`src/rtl/pll_lock_sequencer_pkg.sv`:
```
// Shared PLL-domain types: sequencer state encoding and status counter widths.
// Imported by the sequencer, its interface and any other PLL-clocked block.
package pll_pkg;

   localparam int RETRY_W = 4;
   localparam int LOL_W   = 8;

   localparam logic [LOL_W-1:0] LOL_MAX = '1;

   typedef enum logic [2:0] {
      IDLE      = 3'd0,
      RESET_PLL = 3'd1,
      WAIT_LOCK = 3'd2,
      STABLE    = 3'd3,
      RUN       = 3'd4,
      FAIL      = 3'd5
   } state_t;

   // Loss-of-lock counter sticks at all-ones instead of wrapping.
   function automatic logic [LOL_W-1:0] lol_sat_inc(input logic [LOL_W-1:0] v);
      return (v == LOL_MAX) ? v : v + LOL_W'(1);
   endfunction

endpackage

```
`src/rtl/pll_lock_sequencer_if.sv`:
```
// Control/status bundle between the PLL lock sequencer and its surroundings.
// master = the sequencer; slave = the PLL wrapper / downstream stage.
interface pll_lock_sequencer_if;
   import pll_pkg::*;

   logic               en;
   logic               lock;
   logic               pllrst;
   logic               clken;
   logic               fail;
   logic [RETRY_W-1:0] retries;
   logic [LOL_W-1:0]   lol_cnt;
   state_t             state;

   modport master (
      input  en,
      input  lock,
      output pllrst,
      output clken,
      output fail,
      output retries,
      output lol_cnt,
      output state
   );

   modport slave (
      output en,
      output lock,
      input  pllrst,
      input  clken,
      input  fail,
      input  retries,
      input  lol_cnt,
      input  state
   );

endinterface

```
`src/rtl/pll_lock_sequencer_sync2.sv`:
```
// Generic 2-FF level synchronizer, synchronous active-high reset to 0.
// Output lags the input by two clk edges; no pulse stretching.
module sync2 #(
   parameter int W = 1
) (
   input  logic         i_clk,
   input  logic         i_rst,
   input  logic [W-1:0] i_d,
   output logic [W-1:0] o_q
);

   logic [W-1:0] r_meta;
   logic [W-1:0] r_sync;

   always_ff @(posedge i_clk) begin
      if (i_rst) begin
         r_meta <= '0;
         r_sync <= '0;
      end else begin
         r_meta <= i_d;
         r_sync <= r_meta;
      end
   end

   assign o_q = r_sync;

endmodule

```
`src/rtl/pll_lock_sequencer.sv`:
```
// PLL reset/lock sequencer: pulses pllrst, qualifies synchronized lock, gates clken, retries then fails.
// All outputs are registered decodes of the next state, so they move on the same edge as the state register.
module pll_lock_sequencer
   import pll_pkg::*;
#(
   parameter int RST_CYCLES    = 16,
   parameter int LOCK_TIMEOUT  = 1000,
   parameter int STABLE_CYCLES = 64,
   parameter int MAX_RETRIES   = 3,
   parameter int CNT_W         = 16
) (
   input  logic                 i_clk,
   input  logic                 i_rst,
   pll_lock_sequencer_if.master bus
);

   logic               w_lock_s;

   state_t             r_state;
   state_t             w_state_nxt;
   logic [CNT_W-1:0]   r_cnt;
   logic [RETRY_W-1:0] r_retries;
   logic [RETRY_W-1:0] w_retries_nxt;
   logic [LOL_W-1:0]   r_lol_cnt;
   logic [LOL_W-1:0]   w_lol_nxt;

   logic               r_pllrst;
   logic               r_clken;
   logic               r_fail;
   logic               w_pllrst_nxt;
   logic               w_clken_nxt;
   logic               w_fail_nxt;

   logic               w_rst_done;
   logic               w_timeout;
   logic               w_stable_done;
   logic               w_timed_state;

   sync2 #(.W(1)) u_lock_sync (
      .i_clk (i_clk),
      .i_rst (i_rst),
      .i_d   (bus.lock),
      .o_q   (w_lock_s)
   );

   assign w_rst_done    = (r_cnt == CNT_W'(RST_CYCLES - 1));
   assign w_timeout     = (r_cnt == CNT_W'(LOCK_TIMEOUT - 1));
   assign w_stable_done = (r_cnt == CNT_W'(STABLE_CYCLES - 1));

   always_comb begin
      w_state_nxt   = r_state;
      w_retries_nxt = r_retries;
      w_lol_nxt     = r_lol_cnt;

      // Dropping en aborts anything short of a latched failure.
      if (!bus.en && (r_state != FAIL)) begin
         w_state_nxt = IDLE;
      end else begin
         case (r_state)
            IDLE: w_state_nxt = RESET_PLL;
            RESET_PLL: begin
               if (w_rst_done) w_state_nxt = WAIT_LOCK;
            end
            WAIT_LOCK: begin
               if (w_lock_s) begin
                  w_state_nxt = STABLE;
               end else if (w_timeout) begin
                  w_retries_nxt = r_retries + RETRY_W'(1);
                  w_state_nxt   = (w_retries_nxt == RETRY_W'(MAX_RETRIES)) ? FAIL : RESET_PLL;
               end
            end
            STABLE: begin
               // A lock drop beats a coincident end of the qualification window.
               if (!w_lock_s) begin
                  w_state_nxt = WAIT_LOCK;
               end else if (w_stable_done) begin
                  w_state_nxt   = RUN;
                  w_retries_nxt = '0;
               end
            end
            RUN: begin
               if (!w_lock_s) begin
                  w_state_nxt = RESET_PLL;
                  w_lol_nxt   = lol_sat_inc(r_lol_cnt);
               end
            end
            FAIL:    w_state_nxt = FAIL;
            default: w_state_nxt = IDLE;
         endcase
      end
   end

   always_comb begin
      w_pllrst_nxt  = 1'b1;
      w_clken_nxt   = 1'b0;
      w_fail_nxt    = 1'b0;
      w_timed_state = 1'b0;
      case (w_state_nxt)
         IDLE:      w_pllrst_nxt = 1'b1;
         RESET_PLL: begin
            w_pllrst_nxt  = 1'b1;
            w_timed_state = 1'b1;
         end
         WAIT_LOCK: begin
            w_pllrst_nxt  = 1'b0;
            w_timed_state = 1'b1;
         end
         STABLE: begin
            w_pllrst_nxt  = 1'b0;
            w_timed_state = 1'b1;
         end
         RUN: begin
            w_pllrst_nxt = 1'b0;
            w_clken_nxt  = 1'b1;
         end
         FAIL:      w_fail_nxt = 1'b1;
         default:   w_pllrst_nxt = 1'b1;
      endcase
   end

   always_ff @(posedge i_clk) begin
      if (i_rst) begin
         r_state   <= IDLE;
         r_cnt     <= '0;
         r_retries <= '0;
         r_lol_cnt <= '0;
         r_pllrst  <= 1'b1;
         r_clken   <= 1'b0;
         r_fail    <= 1'b0;
      end else begin
         r_state   <= w_state_nxt;
         r_retries <= w_retries_nxt;
         r_lol_cnt <= w_lol_nxt;
         r_pllrst  <= w_pllrst_nxt;
         r_clken   <= w_clken_nxt;
         r_fail    <= w_fail_nxt;
         // Interval counter restarts on every state change, runs only where it is compared.
         if (w_state_nxt != r_state) begin
            r_cnt <= '0;
         end else if (w_timed_state) begin
            r_cnt <= r_cnt + CNT_W'(1);
         end
      end
   end

   assign bus.pllrst  = r_pllrst;
   assign bus.clken   = r_clken;
   assign bus.fail    = r_fail;
   assign bus.retries = r_retries;
   assign bus.lol_cnt = r_lol_cnt;
   assign bus.state   = r_state;

endmodule

```
`src/flat_wrapper.sv`:
```
// flat-port wrapper written by rule: the top's interface ports become plain ports
module pll_lock_sequencer_flat import pll_pkg::*;
#(
   parameter int RST_CYCLES    = 16,
   parameter int LOCK_TIMEOUT  = 1000,
   parameter int STABLE_CYCLES = 64,
   parameter int MAX_RETRIES   = 3,
   parameter int CNT_W         = 16
)
  (i_clk, i_rst, bus_en, bus_lock, bus_pllrst, bus_clken, bus_fail, bus_retries, bus_lol_cnt, bus_state);
  pll_lock_sequencer_if bus_i ();
  input  logic i_clk;
  input  logic i_rst;
  input wire logic [$bits(bus_i.en)-1:0] bus_en;
  input wire logic [$bits(bus_i.lock)-1:0] bus_lock;
  output wire logic [$bits(bus_i.pllrst)-1:0] bus_pllrst;
  output wire logic [$bits(bus_i.clken)-1:0] bus_clken;
  output wire logic [$bits(bus_i.fail)-1:0] bus_fail;
  output wire logic [$bits(bus_i.retries)-1:0] bus_retries;
  output wire logic [$bits(bus_i.lol_cnt)-1:0] bus_lol_cnt;
  output wire logic [$bits(bus_i.state)-1:0] bus_state;
  assign bus_i.en = bus_en;
  assign bus_i.lock = bus_lock;
  assign bus_pllrst = bus_i.pllrst;
  assign bus_clken = bus_i.clken;
  assign bus_fail = bus_i.fail;
  assign bus_retries = bus_i.retries;
  assign bus_lol_cnt = bus_i.lol_cnt;
  assign bus_state = bus_i.state;
  pll_lock_sequencer #(.RST_CYCLES(RST_CYCLES), .LOCK_TIMEOUT(LOCK_TIMEOUT), .STABLE_CYCLES(STABLE_CYCLES), .MAX_RETRIES(MAX_RETRIES), .CNT_W(CNT_W)) u_core (.i_clk(i_clk), .i_rst(i_rst), .bus(bus_i));
endmodule
```
`config.mk`:
```
export PLATFORM = asap7
export DESIGN_NAME = pll_lock_sequencer_flat
export DESIGN_NICKNAME = d
export VERILOG_FILES = /design/src/rtl/pll_lock_sequencer_pkg.sv /design/src/rtl/pll_lock_sequencer_if.sv /design/src/rtl/pll_lock_sequencer_sync2.sv /design/src/rtl/pll_lock_sequencer.sv /design/src/flat_wrapper.sv
export SDC_FILE = /design/constraint.sdc
export NUM_CORES = 1
export LEC_CHECK = 0
export ABC_AREA = 1
export BUFFER_PORTS_ARGS = -buffer_cell BUFx2_ASAP7_75t_R
export CORE_ASPECT_RATIO = 1.75
export CORE_MARGIN = 3
export CORE_UTILIZATION = 30
export CORNER = BC
export CTS_BUF_LIST = BUFx4_ASAP7_75t_R BUFx8_ASAP7_75t_R
export DETAILED_ROUTE_END_ITERATION = 12
export PLACE_DENSITY_LB_ADDON = 0.1
export SLEW_MARGIN = 20
export SYNTH_ARGS = -nofsm -noshare
export SYNTH_HDL_FRONTEND = slang
export SYNTH_SLANG_ARGS = --single-unit
```
`constraint.sdc`:
```
# times in ps, capacitances in fF
create_clock -name i_clk -period 460 [get_ports i_clk]
set_input_delay 23 -clock i_clk [delete_from_list [all_inputs] [get_ports i_clk]]
set_output_delay 23 -clock i_clk [all_outputs]
set_load 0.5 [all_outputs]
```
* Word-level counts from Yosys, hierarchy flattened
Index checks and enable logic that the tools add are counted.
Cells by class: add/sub/neg operators 3, bitwise gates (word level) 3, reduce and logical (&&, ||, !) cells 9, multiplexer cells 18, equal/unequal tests 21
Operator list (number):
- 3-bit 2-to-1 mux | 8
- 3-bit one-hot mux with 6 select lines | 1
- 16-bit by 1-bit adder with 16-bit output, second input constant | 1
- 16-bit by 10-bit == test with 1-bit output, second input constant | 1
- 16-bit by 4-bit == test with 1-bit output, second input constant | 1
- 16-bit by 6-bit == test with 1-bit output, second input constant | 1
- 4-bit 2-to-1 mux | 4
- 3-bit by 2-bit == test with 1-bit output, second input constant | 4
- 3-bit == test, second input constant | 4
- 8-bit by 1-bit adder with 8-bit output, second input constant | 1
- 8-bit == test, second input constant | 1
- 4-bit one-hot mux with 2 select lines | 1
- 3-bit by 1-bit == test with 1-bit output, second input constant | 2
- 6-bit AND reduction | 1
- 3-bit OR reduction | 2
- 4-bit by 1-bit adder with 4-bit output, second input constant | 1
- 4-bit by 2-bit == test with 1-bit output, second input constant | 1
- 1-bit 2-to-1 mux | 4
- 2-bit by 1-bit inequality test with 1-bit output, second input constant | 2
- 2-bit inequality test, second input constant | 2
- 4-bit AND reduction | 1
- 3-bit zero test | 1
- 3-bit inequality test | 1
- 3-bit inequality test, second input constant | 1
- other kinds (5) | 7
Storage, ports and cells: input bits 4, word-level logic and storage cells 63, register bits after elaboration 36

* Longest topological paths before layout
Gate-level depths: netlist of run 1.
depth after elaboration 10, mapped depth 14

* By module
Synthesis of run 1 repeated with hierarchy kept, for this count alone.
Second synthesis, totals: cells, all modules 309, area, all modules 39.628 sq um
Modules (own cells, without submodules):
- pll_lock_sequencer | cells each 303, sequential area each 9.914 sq um, area an instance 38.652 sq um, instances 1
- sync2 | cells each 6, sequential area each 0.583 sq um, area an instance 0.977 sq um, instances 1

* Worst setup path after synthesis of run 1
No wires, ideal clock.
kind register -> register, start point register u_core.r_cnt[0], end point register u_core.r_cnt[10], buffers on the path 1, path slack 215.4 ps, clock period less this slack 244.6 ps, stages on the path, launching flop included 13, data arrival time 229.3 ps, path through DFFHQNx1 NOR2x2 INVx1 NOR2x1 NAND2x1 OAI21x1 NAND2x1 OAI21x1 XOR2x2 AOI21x1 NAND2x2 BUFx12f AOI21x1
On the way: cells in the longest elaborated chain, start to end 8
RTL lines:
- start: declaration | line pll_lock_sequencer.sv:21 | logic [CNT_W-1:0] r_cnt;
- start signal: assignment | line pll_lock_sequencer.sv:141 | r_cnt <= r_cnt + CNT_W'(1);
- 16-bit by 6-bit == test with 1-bit output / 16-bit by 10-bit == test with 1-bit output (equally long branches) | line pll_lock_sequencer.sv:48, pll_lock_sequencer.sv:47
- 3-bit 2-to-1 mux, on equally long branches | line pll_lock_sequencer.sv:76, pll_lock_sequencer.sv:67
- 3-bit 2-to-1 mux, on equally long branches | line pll_lock_sequencer.sv:74, pll_lock_sequencer.sv:65
- 3-bit one-hot mux with 6 select lines | line pll_lock_sequencer.sv:59 | case (r_state)
- 3-bit 2-to-1 mux | line pll_lock_sequencer.sv:56 | if (!bus.en && (r_state != FAIL)) begin
- 3-bit by 1-bit == test with 1-bit output / 3-bit by 2-bit == test with 1-bit output (equally long branches) | line pll_lock_sequencer.sv:98 | case (w_state_nxt)
- 3-bit OR reduction (no source line)
- 1-bit 2-to-1 mux | line pll_lock_sequencer.sv:98
Several ways; a longest one is shown, not always the timed one. A chain may end at the register's enable or synchronous reset.

* Worst setup path in the final report of run 1
start point register u_core.r_cnt[1], end point register u_core.r_cnt[12]
Same word-level chain as after synthesis.

==> run summary, run 1 <==
The overall via count from detail_route is 2200. Clock tree synthesis selected as its root buffer the cell BUFx4_ASAP7_75t_R. The number of nets still failing antenna checks after routing came out at 0. For the pin with the worst max-slew slack, the measured transition is 131.7 ps. The number of buffers on the longest clock path came out at 2. The share of the synthesized area in compound gates (AO/OA/AOI/OAI) is 16.65%. The proportion of power drawn by flip-flops and latches came out at 55.7%. The count of unresolved DRC violations after routing came out at 0. The placed wire-length estimate after detailed placement came out at 576.9 um. In this run the most critical hold path is launched from i_rst.

The total CTS buffers came out at 5. The M4 wire length is 34 um. The die span in y came out at 20.28 um.

In this run the critical register-to-register path is launched from u_core.r_cnt[1]. The congestion estimate from routability-driven global placement came to 0.5603. Of the cells placed in the final design, the portion with a size suffix greater than 1 is 26.10%.

The type of the setup path with the least slack is reg2reg. Walking the worst path, the cells encountered are NOR3x1 -> NAND3x2 -> OAI21x1 -> NOR2x1 -> OAI21x1 -> AOI21x1 -> INVx4 -> OR2x2 -> AOI21x1. The wire length of the first global-routing pass is 1093 um.

The required time reported for the critical path endpoint is 490 ps. For the final database, setup skew stands at 3.000 ps. The mean number of vias per cell is 5.238. The run finished with clean final reports.

The sequential cell area fraction in the yosys report is 30.05%. The synthesized design spends more area on one cell type than any other, namely DFFHQNx1_ASAP7_75t_R. The register-to-register setup slack came out at 158 ps. The worst register-to-register path has a depth of 9. The total wire length after detailed routing is 703 um.

The worst-case headroom to the max-slew limit came out at 58.84%. The M3 wire length is 405 um. Combinational logic is responsible for 9.2% of the overall power.

After synthesis, the largest family of logic cells by area is simple AND/OR/NAND/NOR gates. The number of violations reported at the end of detailed-routing iteration 0 came out at 12. The timing-limited maximum frequency is 3308 MHz. The total congestion overflow is 0. The internal power consumption is 154.1 uW. Setup repair after global routing left no endpoint under its margin. The row count is 51. The part of the power in the clock network came out at 35.0%. The largest fanout on the critical path came out at 15. The total area inside the core boundary comes to 111.5 um^2. The net count of the finished layout is 321.

The number of global-route vias before repair is 2173. In this run the power spent charging and discharging nets is 60.74 uW. For the worst-skew pair, the clock arrives at the later sink with an insertion delay of 44 ps.

The M2 capacity usage during global routing is 5.494%. The count of final setup violators came out at 0. Global routing consumed, on the M4 layer, 0.8514% of the routing resources. Max-cap violations in this run came to 0. The post-route M2 wirelength came out at 243 um. 0 antenna diodes ended up in the layout.

The total power of the final layout is 214.8 uW. Net switching is 28.27% of the power. For this run, the slowest stage of the critical path takes 61 ps.

Summing the areas of all and, or, nand and nor instances in the mapped netlist gives 35.35% of the synthesized area. The number of top-level pins came out at 22. Entering global routing, the biggest net connects 17 pins.

In the final layout, the multi-input gates occupy 21.05 um^2. The min-delay analysis places its worst path in the category in2reg. STA classifies the critical path endpoint as a flip-flop.

Data arrives at the worst endpoint at 333 ps. The number of port buffers is 21. The power density over the cells came out at 5443 mW/mm^2. The final setup TNS came out at 0 ps. Synthesis handed over a netlist of 293 instances.

The element type at the critical path start is a flip-flop. The adder and majority gate portion of the synthesized area came out at 0%. The worst voltage drop across the vdd grid is 0.001383 V. The average routed wire per standard cell is 1.674 um. The total leakage power is 0.02355 uW. The worst flop-to-flop path endpoint is u_core.r_cnt[12].

The most heavily used metal layer in global routing is M3. For the finished layout, the period the worst path requires is 302.3 ps. The number of synthesized register bits is 36.

The die outline width came out at 14.16 um. The post-synthesis cell area is 34.93 um^2. The final count of hold timing violations is 0. For this run, the number of Yosys warnings is 1. The clock net sink count is 36.

The count of final max-slew check failures is 0. TritonCTS built the clock tree. The mean post-synth cell area came out at 0.1192 um^2. The number of filler cells placed in the layout came out at 588. The die area came out at 287.0 um^2. Registers take 10.50 um^2. The total global routing track utilization is 3.067%. The terminating pin of the worst hold path is u_core.u_lock_sync.o_q. From synthesis to final layout, the design area changed by 12.98%. The worst hold path stage count is 3. The number of nets produced by synthesis is 297. The ratio of final minimum period to clock period came out at 65.71%. The share of Yosys cell area claimed by the top area cell type came out at 30.05%. By area the synthesized netlist is led by DFFHQNx1_ASAP7_75t_R 30%, NAND2x1_ASAP7_75t_R 14%, AOI21x1_ASAP7_75t_R 8.3%. After Yosys synthesis, XOR and XNOR cells account for 8.264% of the synthesized area. The number of levels in the clock H-tree is 2.

After clock tree synthesis, the clock-pin slew on the worst setup and hold paths is 20 ps. The slowest stage of the critical path is the AOI21x1_ASAP7_75t_R cell. The number of distinct standard cells referenced by the synthesized netlist is 32.

The number of search-and-repair iterations in the first detailed-routing pass came out at 4. The M3 capacity usage during global routing is 7.215%. The starting density of the core came out at 31.32%.
==> synth_stat cells <==
| master | count |
|---|---|
| AND2x2_ASAP7_75t_R | 9 |
| AND3x1_ASAP7_75t_R | 12 |
| AND3x4_ASAP7_75t_R | 1 |
| AND4x1_ASAP7_75t_R | 2 |
| AND5x1_ASAP7_75t_R | 1 |
| AO21x1_ASAP7_75t_R | 11 |
| AO21x2_ASAP7_75t_R | 1 |
| AOI211x1_ASAP7_75t_R | 1 |
| AOI21x1_ASAP7_75t_R | 25 |
| BUFx12f_ASAP7_75t_R | 1 |
| BUFx2_ASAP7_75t_R | 1 |
| BUFx3_ASAP7_75t_R | 2 |
| BUFx4f_ASAP7_75t_R | 1 |
| BUFx6f_ASAP7_75t_R | 2 |
| DFFHQNx1_ASAP7_75t_R | 36 |
| INVx1_ASAP7_75t_R | 43 |
| INVx2_ASAP7_75t_R | 7 |
| INVx4_ASAP7_75t_R | 2 |
| NAND2x1_ASAP7_75t_R | 55 |
| NAND2x2_ASAP7_75t_R | 2 |
| NAND3x1_ASAP7_75t_R | 4 |
| NAND3x2_ASAP7_75t_R | 1 |
| NOR2x1_ASAP7_75t_R | 30 |
| NOR2x2_ASAP7_75t_R | 2 |
| NOR3x1_ASAP7_75t_R | 4 |
| OA21x2_ASAP7_75t_R | 6 |
| OAI21x1_ASAP7_75t_R | 9 |
| OR2x2_ASAP7_75t_R | 2 |
| OR4x1_ASAP7_75t_R | 1 |
| OR5x1_ASAP7_75t_R | 1 |
| XNOR2x2_ASAP7_75t_R | 2 |
| XOR2x2_ASAP7_75t_R | 16 |
==> per-stage QoR <==
stage | hold slack, ps | instance area, um^2 | worst slack [ps] | utilization (%) | std cells
after detailed placement | 33.54 | 38.52 | 162.0 | 34.54 | 409
after global placement | 33.13 | 38.52 | 161.9 | 34.54 | 409
after floorplan | 25.15 | 34.93 | 215.4 | - | 293
final | 6.699 | 39.47 | 157.7 | 35.39 | 420
after CTS | 0.8363 | 39.40 | 156.8 | 35.32 | 419
after global routing | 6.422 | 39.47 | 143.8 | 35.39 | 420
==> worst max-delay path, delay by kind of cell, from the launching register on <==
| family | cells | cell delay [ps] |
|---|---|---|
| AO/OA/AOI/OAI | 4 | 101 |
| flip-flops | 1 | 55 |
| buffers and inverters | 1 | 27 |
| AND/OR/NAND/NOR | 4 | 99 |
==> cell families (layout without fill, tap and decap cells) <==
family | count (synthesis) | in the layout
flip-flops | 36 | 36
AO/OA/AOI/OAI | 53 | 53
AND/OR/NAND/NOR | 127 | 127
buffers and inverters | 59 | 84
XOR/XNOR | 18 | 18
==> layout by cell type, fill, tap and decap left out, drive strengths merged <==
master,count
BUF,29
OR2,2
OA21,6
NOR3,4
AOI211,1
AND4,2
NOR2,32
AOI21,25
XNOR2,2
OR5,1
AND5,1
AND2,9
NAND3,5
DFFHQN,36
OAI21,9
AO21,12
OR4,1
AND3,13
XOR2,16
INV,55
NAND2,57
==> power by group through the flow <==
stage	Clock, uW	Combinational, uW	Sequential (uW)
after floorplan	0	18.9	124
after global placement	0	19.7	124
after detailed placement	0	19.6	124
after CTS	77.5	20.0	120
after global routing	80.9	21.0	120
final	75.3	19.8	120
==> timing repair <==
action | in CTS | in global routing
gates resized for setup | 0 | 0
hold buffers | 2 | 1
setup buffers | 0 | 0
hold endpoints to repair | 4 | 1
==> layer usage <==
layer | vias up | part of all wire [%]
M5 | 0 | 2.8
M6 | 0 | 0
M7 | - | 0
M1 | 954 | -
M2 | 1167 | 35
M3 | 60 | 58
M4 | 19 | 4.8
==> state kept, by name, summed over array words and instances (netlist names) <==
name,flops
u_core.u_lock_sync.o_q,1
u_core.bus.lol_cnt,8
u_core.r_cnt,16
u_core.bus.pllrst,1
u_core.bus.clken,1
u_core.bus.retries,4
u_core.bus.state,3
u_core.u_lock_sync.r_meta,1
u_core.bus.fail,1
==> final cells by class <==
type / count / share of cell area [%]
multi-input combinational: 198 / 53.34
tap: 102 / 7.536
sequential: 36 / 26.60
clock inverter: 3 / 0.5541
inverter: 52 / 6.243
clock buffer: 5 / 1.293
timing repair buffer: 24 / 4.433
==> worst max path at each step <==
stage                          from          endpoint  slack, ps  cells after the start
floorplan           u_core.r_cnt[0]  u_core.r_cnt[10]        215                     12
global placement    u_core.r_cnt[0]  u_core.r_cnt[12]        162                     11
detailed placement  u_core.r_cnt[0]  u_core.r_cnt[12]        162                     11
CTS                 u_core.r_cnt[0]  u_core.r_cnt[12]        157                     11
global route        u_core.r_cnt[1]  u_core.r_cnt[12]        144                      9
finish              u_core.r_cnt[1]  u_core.r_cnt[12]        158                      9
Power figures use the tool's default switching activity.
==> inputs of run 2 (changes only) <==
- clock period: 460 -> 295 ps (I/O delays scaled with it)
==> run summary, run 2 (synthesis results as in run 1) <==
The flow ran to the end, and the final reports show no timing, DRC or antenna violations. The total CTS buffers is 5. In this run, the combinational gates consume 9.7% of the power.

The classification of the worst-slack hold path is in2reg. The cell area reported after detailed placement is 38.78 um^2. The average routed wire per standard cell is 1.654 um. The region available for standard cell placement spans 111.5 um^2. The overall via count from detail_route came out at 2196.

The die is 14.16 um wide. The starting density of the core is 31.32%. The critical path is of the reg2reg type. Clock-pin slew was measured on the worst setup and hold paths at 18 ps. TritonCTS built the clock tree. The number of violations reported at the end of detailed-routing iteration 0 is 23. The slew at the pin closest to its max-slew limit came out at 79.89 ps. The placer's final routability congestion estimate is 0.5497.

The timing-limited maximum frequency is 3791 MHz. The largest fanout on the critical path came out at 16. The worst-case headroom to the max-slew limit is 75.03%. The mean number of vias per cell came out at 5.167. The clock net sink count came out at 36. Setup repair after global routing left no endpoint under its margin. The total leakage power is 0.02392 uW. The die span in y came out at 20.28 um. The count of nets left with antenna violations once routing finished came out at 0. The die area came out at 287.0 um^2. The part of the power in the clock network is 34.8%.

u_core.r_cnt holds more flip-flops than any other register. Counting tap cells, the placed design contains a total of 412 instances. The ratio of final minimum period to clock period is 89.41%. The first global-routing pass estimated 1133 um of wire. In this run the number of H-tree levels came out at 2. After floorplanning, the core was divided into 51 placement rows. The total wire length after detailed routing came out at 703 um.

The power density over the cells is 8445 mW/mm^2. The total congestion overflow came out at 0. The final count of hold timing violations is 0. Walking the worst path, the cells encountered are NOR3x1 -> NAND3x2 -> OAI21x1 -> NAND2x1 -> OAI21x1 -> XOR2x2 -> AOI21x1 -> NAND2x2 -> AOI21x1. The non-filler instance count after layout is 425. The number of flip-flops under the largest register name came out at 16.

The post-CTS setup buffer count is 0. The insertion delay to the later sink of the worst-skew pair is 43 ps. The final period demand of the worst path came out at 263.8 ps. The area of all placed cells without fillers came out at 39.88 um^2. The fraction of final layout cells with drive strength greater than 1 is 27.24%. In this run switching power makes up 28.23% of total power. VDD sags by at most 0.002012 V.

The count of final setup violators came out at 0. The first detailed-routing pass ran for 2 iterations. The number of global-route vias before repair is 2257.

The delay of the slowest cell on the worst path is 55 ps. The total global routing track utilization came out at 3.129%. STA classifies the critical path endpoint as a flip-flop. The max capacitance violation total came out at 0.

The number of nets in the finished design came out at 326. The number of filler cells placed in the layout is 596. In this run the power spent charging and discharging nets is 95.08 uW.

Leaving out fill and tap cells, the most frequent cells in the layout are 55 x NAND2x1_ASAP7_75t_R, 43 x INVx1_ASAP7_75t_R, 36 x DFFHQNx1_ASAP7_75t_R. The count of final max-slew check failures came to 0. Leaving out fill and tap cells, the most frequent cell in the layout is NAND2x1_ASAP7_75t_R. The required time reported for the critical path endpoint came out at 326 ps.

The worst setup path is launched from a flip-flop. The number of port buffers came out at 21. Clock tree synthesis selected as its root buffer the cell BUFx4_ASAP7_75t_R. The number of top-level pins is 22. The critical path data arrival time came out at 295 ps. Summed over all failing endpoints, the final setup total negative slack is 0 ps. The proportion of power drawn by flip-flops and latches is 55.5%. The relative area change from synthesis to final layout came out at 14.15%. Detailed placement ended at an HPWL of 583.1 um. The count of unresolved DRC violations after routing came out at 0.

The maximum number of pins on one net before global-route repair is 17. The number of antenna diodes came out at 0. On the critical path, the stage with the largest delay is an instance of DFFHQNx1_ASAP7_75t_R. The clock arrives with 2.546 ps of skew. The internal power consumption is 241.7 uW. In this run the deepest clock path goes through 2 buffers.
## run 2: changes by cell type in the layout (fill, tap and decap cells not counted), sizes merged
| cell | before | now |
|---|---|---|
| BUF | 29 | 34 |
## run 2: metal layers
metal	vias to the layer above	GRT usage, %	part of all wire (%)	routed length (um)
M1	964	-	-	-
M2	1164	5.661	36	252
M3	47	7.256	57	398
M4	21	0.8932	4.0	28
M5	0	1.143	3.1	22
M6	0	0	0	0
M7	-	0	0	0
## run 2: critical path: cells and delay by family (launching register included)
family / cells / cell delay, ps
xor+xnor: 1 / 26
simple gates: 4 / 101
flops: 1 / 55
compound gates: 4 / 61
## run 2: area by class of cell
class	instances	area [um^2]	area share, %
sequential	36	10.50	26.33
tap	102	2.974	7.459
clock inverter	3	0.2187	0.5484
clock buffer	5	0.5103	1.280
inverter	52	2.464	6.179
multi-input combinational	198	21.05	52.80
timing repair buffer	29	2.158	5.411
## run 2: path summary, 6_finish.rpt
| check | startpoint | to | slack, ps | depth (start not counted) |
|---|---|---|---|---|
| setup reg to reg | u_core.r_cnt[1] | u_core.r_cnt[7] | 31 | 9 |
| setup / recovery | u_core.r_cnt[1] | u_core.r_cnt[7] | 31 | 9 |
| hold / removal | bus_lock | u_core.u_lock_sync.r_meta | 7 | 4 |
| hold reg to reg | u_core.u_lock_sync.r_meta | u_core.u_lock_sync.o_q | 31 | 1 |
## run 2: through the flow
stage	worst slack [ps]	total power [uW]	hold slack [ps]	utilization, %
global placement	28.53	226.1	29.22	34.77
CTS	27.17	341.9	4.946	35.75
finish	31.24	336.8	6.596	35.75
global route	15.80	347.9	4.969	35.75
detailed placement	26.17	225.8	29.17	34.77
floorplan	50.37	222.7	16.90	-
## run 2: power by group through the flow
| stage | Combinational (uW) | Clock [uW] | Sequential (uW) |
|---|---|---|---|
| 2_1_floorplan | 29.4 | 0 | 193 |
| 3_3_place_gp | 32.0 | 0 | 194 |
| 3_5_place_dp | 31.7 | 0 | 194 |
| 4_1_cts | 33.2 | 122 | 187 |
| 5_1_grt | 34.5 | 127 | 187 |
| 6_report | 32.6 | 117 | 187 |
## run 2: what timing repair did
item,CTS,global route
endpoints found under the hold margin,7,0
gates resized for setup,0,0
hold buffers,5,0
==> inputs of run 3 (changes only) <==
- CTS_BUF_LIST: BUFx4_ASAP7_75t_R BUFx8_ASAP7_75t_R -> not set
- RECOVER_POWER: not set -> 100
==> run summary, run 3 (synthesis results as in run 1) <==
The flow ran to the end, and the final reports show no timing, DRC or antenna violations. The library cell used most frequently in the layout, excluding fill and tap cells, is NAND2x1_ASAP7_75t_R. The number of cells on the worst reg-to-reg path came out at 10. The clock tree root buffer cell is BUFx4_ASAP7_75t_R. The clock slew at the register clock pins of the worst setup and hold paths is 19 ps. Once routing completed, OpenROAD measured the worst setup slack at 21.59 ps.

The number of levels in the clock H-tree came out at 2. The repair_antennas step left the layout with diodes totalling 0. The number of flip-flops under the largest register name is 16. The count of final max-slew check failures is 0. The power density over the cells came out at 9946 mW/mm^2. The worst hold path begins at bus_lock. In the final layout, the multi-input gates occupy 21.05 um^2. Ranked by flip-flop count, first place goes to u_core.r_cnt. The count of placed standard cells including taps came out at 412. The M4 track utilization from global routing came out at 0.8932%.

The total leakage power is 0.02442 uW. STA classifies the critical path endpoint as a flip-flop. Detailed placement ended at an HPWL of 583.1 um. The delay of the slowest cell on the worst path came out at 56 ps. TritonCTS built the clock tree.

22 I/O pins were placed. The wire length of the first global-routing pass came out at 1134 um. The count of final setup violators is 0. The total wire length after detailed routing is 704 um. The worst voltage drop across the vdd grid came out at 0.002110 V. The largest fanout on the critical path came out at 10. In this run the deepest clock path goes through 2 buffers. The final count of hold timing violations is 0. Summed over all failing endpoints, the final setup total negative slack is 0 ps. The worst hold path stage count is 4. The number of port buffers came out at 21. The post-route netlist has 26.32% of its cells at a drive strength greater than 1.

The die covers 287.0 um^2. At the pin with the least slew margin, the transition time is 79.88 ps. The classification of the worst-slack hold path is in2reg. The clock reaches the later pin of the worst-skew pair after 43 ps. The overall via count from detail_route came out at 2201. The total power of the final layout is 401.1 uW. The register-to-register setup slack came out at 22 ps. On the critical path, the stage with the largest delay is an instance of DFFHQNx1_ASAP7_75t_R. The post-route M2 wirelength came out at 253 um. The placeable core region came out at 111.5 um^2. The post-CTS setup buffer count came out at 0. The type of the setup path with the least slack is reg2reg. The worst register-to-register path begins at u_core.bus.state[2].

Setup repair after global routing left no endpoint under its margin. The worst setup path is launched from a flip-flop. After layout, the minimum clock period comes to 273.4 ps. The non-filler instance count after layout came out at 425. The final worst clock skew came out at 2.678 ps.

In the layout the commonest cells are 55 x NAND2x1_ASAP7_75t_R, 46 x INVx1_ASAP7_75t_R, 36 x DFFHQNx1_ASAP7_75t_R. The M4 wire length came out at 28 um. The ratio of final minimum period to clock period came out at 92.68%. The placer's final routability congestion estimate is 0.5497. The die span in y came out at 20.28 um. Measured against its own limit, the worst slew margin works out to 75.04%.

Traced cell by cell, the critical path runs through INVx1 -> AND3x1 -> AO21x2 -> AOI21x1 -> NAND2x1 -> OAI21x1 -> AOI21x1 -> INVx4 -> OR2x2 -> AOI21x1. The terminating pin of the worst hold path is u_core.u_lock_sync.r_meta. The number of violations reported at the end of detailed-routing iteration 0 came out at 23. The first TritonRoute pass finished after 2 iterations.

The number of nets in the finished design is 326. The area growth from synthesis to layout is 15.44%. The maximum number of pins on one net before global-route repair came out at 17. For this configuration, the core starts out at a cell density of 31.32%. The mean number of vias per cell came out at 5.179. The die outline width is 14.16 um.

The number of nets still failing antenna checks after routing is 0. Counting the buffers created by CTS gives 5. The most heavily used metal layer in global routing is M3. The M2 capacity usage during global routing came out at 5.661%. STA puts the critical path data arrival time at 304 ps. The clock net sink count is 36. The area of all sequential standard cells came out at 10.50 um^2. The endpoint identified for the worst register-to-register timing path is u_core.r_cnt[14]. The required time reported for the critical path endpoint is 326 ps.

The M3 wire length is 400 um. The floorplan has 51 rows. The max capacitance violation total is 0. Counting the fill cells in the layout gives 596.

Summed over all layers, the global routing overflow is 0. The pre-CTS worst setup slack is 26.17 ps. The total global routing track utilization is 3.129%. Derived from the worst setup path, the maximum achievable clock frequency is 3658 MHz. The number of global-route vias before repair came to 2258. The average routed wire per standard cell came out at 1.656 um. The M3 capacity usage during global routing is 7.256%. Among the stages of the critical path, the cell type that occurs most often is AOI21x1_ASAP7_75t_R. In the routed design, unresolved DRC markers number 0.
==> run 3: cell count changes in the layout (fill, tap and decap cells not counted), sizes merged <==
cell  before  now
BUF       34   36
INV       55   53
==> run 3: worst max path at each step <==
| stage | startpoint | to | depth (start not counted) |
|---|---|---|---|
| 2_1_floorplan | u_core.r_cnt[0] | u_core.r_cnt[10] | 12 |
| 3_3_place_gp | u_core.r_cnt[1] | u_core.r_cnt[7] | 9 |
| 3_5_place_dp | u_core.r_cnt[1] | u_core.r_cnt[7] | 9 |
| 4_1_cts | u_core.r_cnt[1] | u_core.r_cnt[7] | 9 |
| 5_1_grt | u_core.bus.state[2] | u_core.r_cnt[14] | 10 |
| 6_report | u_core.bus.state[2] | u_core.r_cnt[14] | 10 |
==> run 3: routing by layer <==
metal  up-vias  share of wire (%)
M7           -                  0
M6           0                  0
M5           0                3.1
M4          21                4.0
M3          45                 57
M2        1171                 36
M1         964                  -
==> run 3: stage by stage <==
stage               hold slack [ps]  cell area, um^2  util (%)
floorplan                     16.90            34.93         -
global placement              29.22            38.78     34.77
detailed placement            29.17            38.78     34.77
CTS                           4.942            40.40     36.22
global route                  4.982            40.33     36.16
finish                        6.521            40.33     36.16
==> run 3: worst max-delay path, delay by kind of cell (launching register included) <==
| family | cells | cell delay [ps] |
|---|---|---|
| AO/OA/AOI/OAI | 5 | 85 |
| buffers and inverters | 2 | 51 |
| flip-flops | 1 | 56 |
| AND/OR/NAND/NOR | 3 | 65 |
==> run 3: layout make-up <==
cell class / instances / area share (%)
sequential: 36 / 26.03
clock buffer: 7 / 2.928
timing repair buffer: 29 / 5.351
inverter: 52 / 5.929
multi-input combinational: 198 / 52.21
tap: 102 / 7.375
clock inverter: 1 / 0.1808
==> run 3: timing repair <==
action | in CTS | in global routing
hold endpoints to repair | 7 | 0
hold buffers | 5 | 0
setup endpoints to repair | 0 | 0
gates resized for setup | 0 | 0
==> run 3: power breakdown <==
| part | leakage, uW | total [uW] | switching [uW] | internal, uW |
|---|---|---|---|---|
| Combinational | 0.0174 | 32.6 | 21.1 | 11.4 |
| Clock | 0.00111 | 182 | 71.5 | 110 |
| Sequential | 0.00589 | 187 | 2.40 | 184 |
| Total | 0.0244 | 401 | 95.1 | 306 |
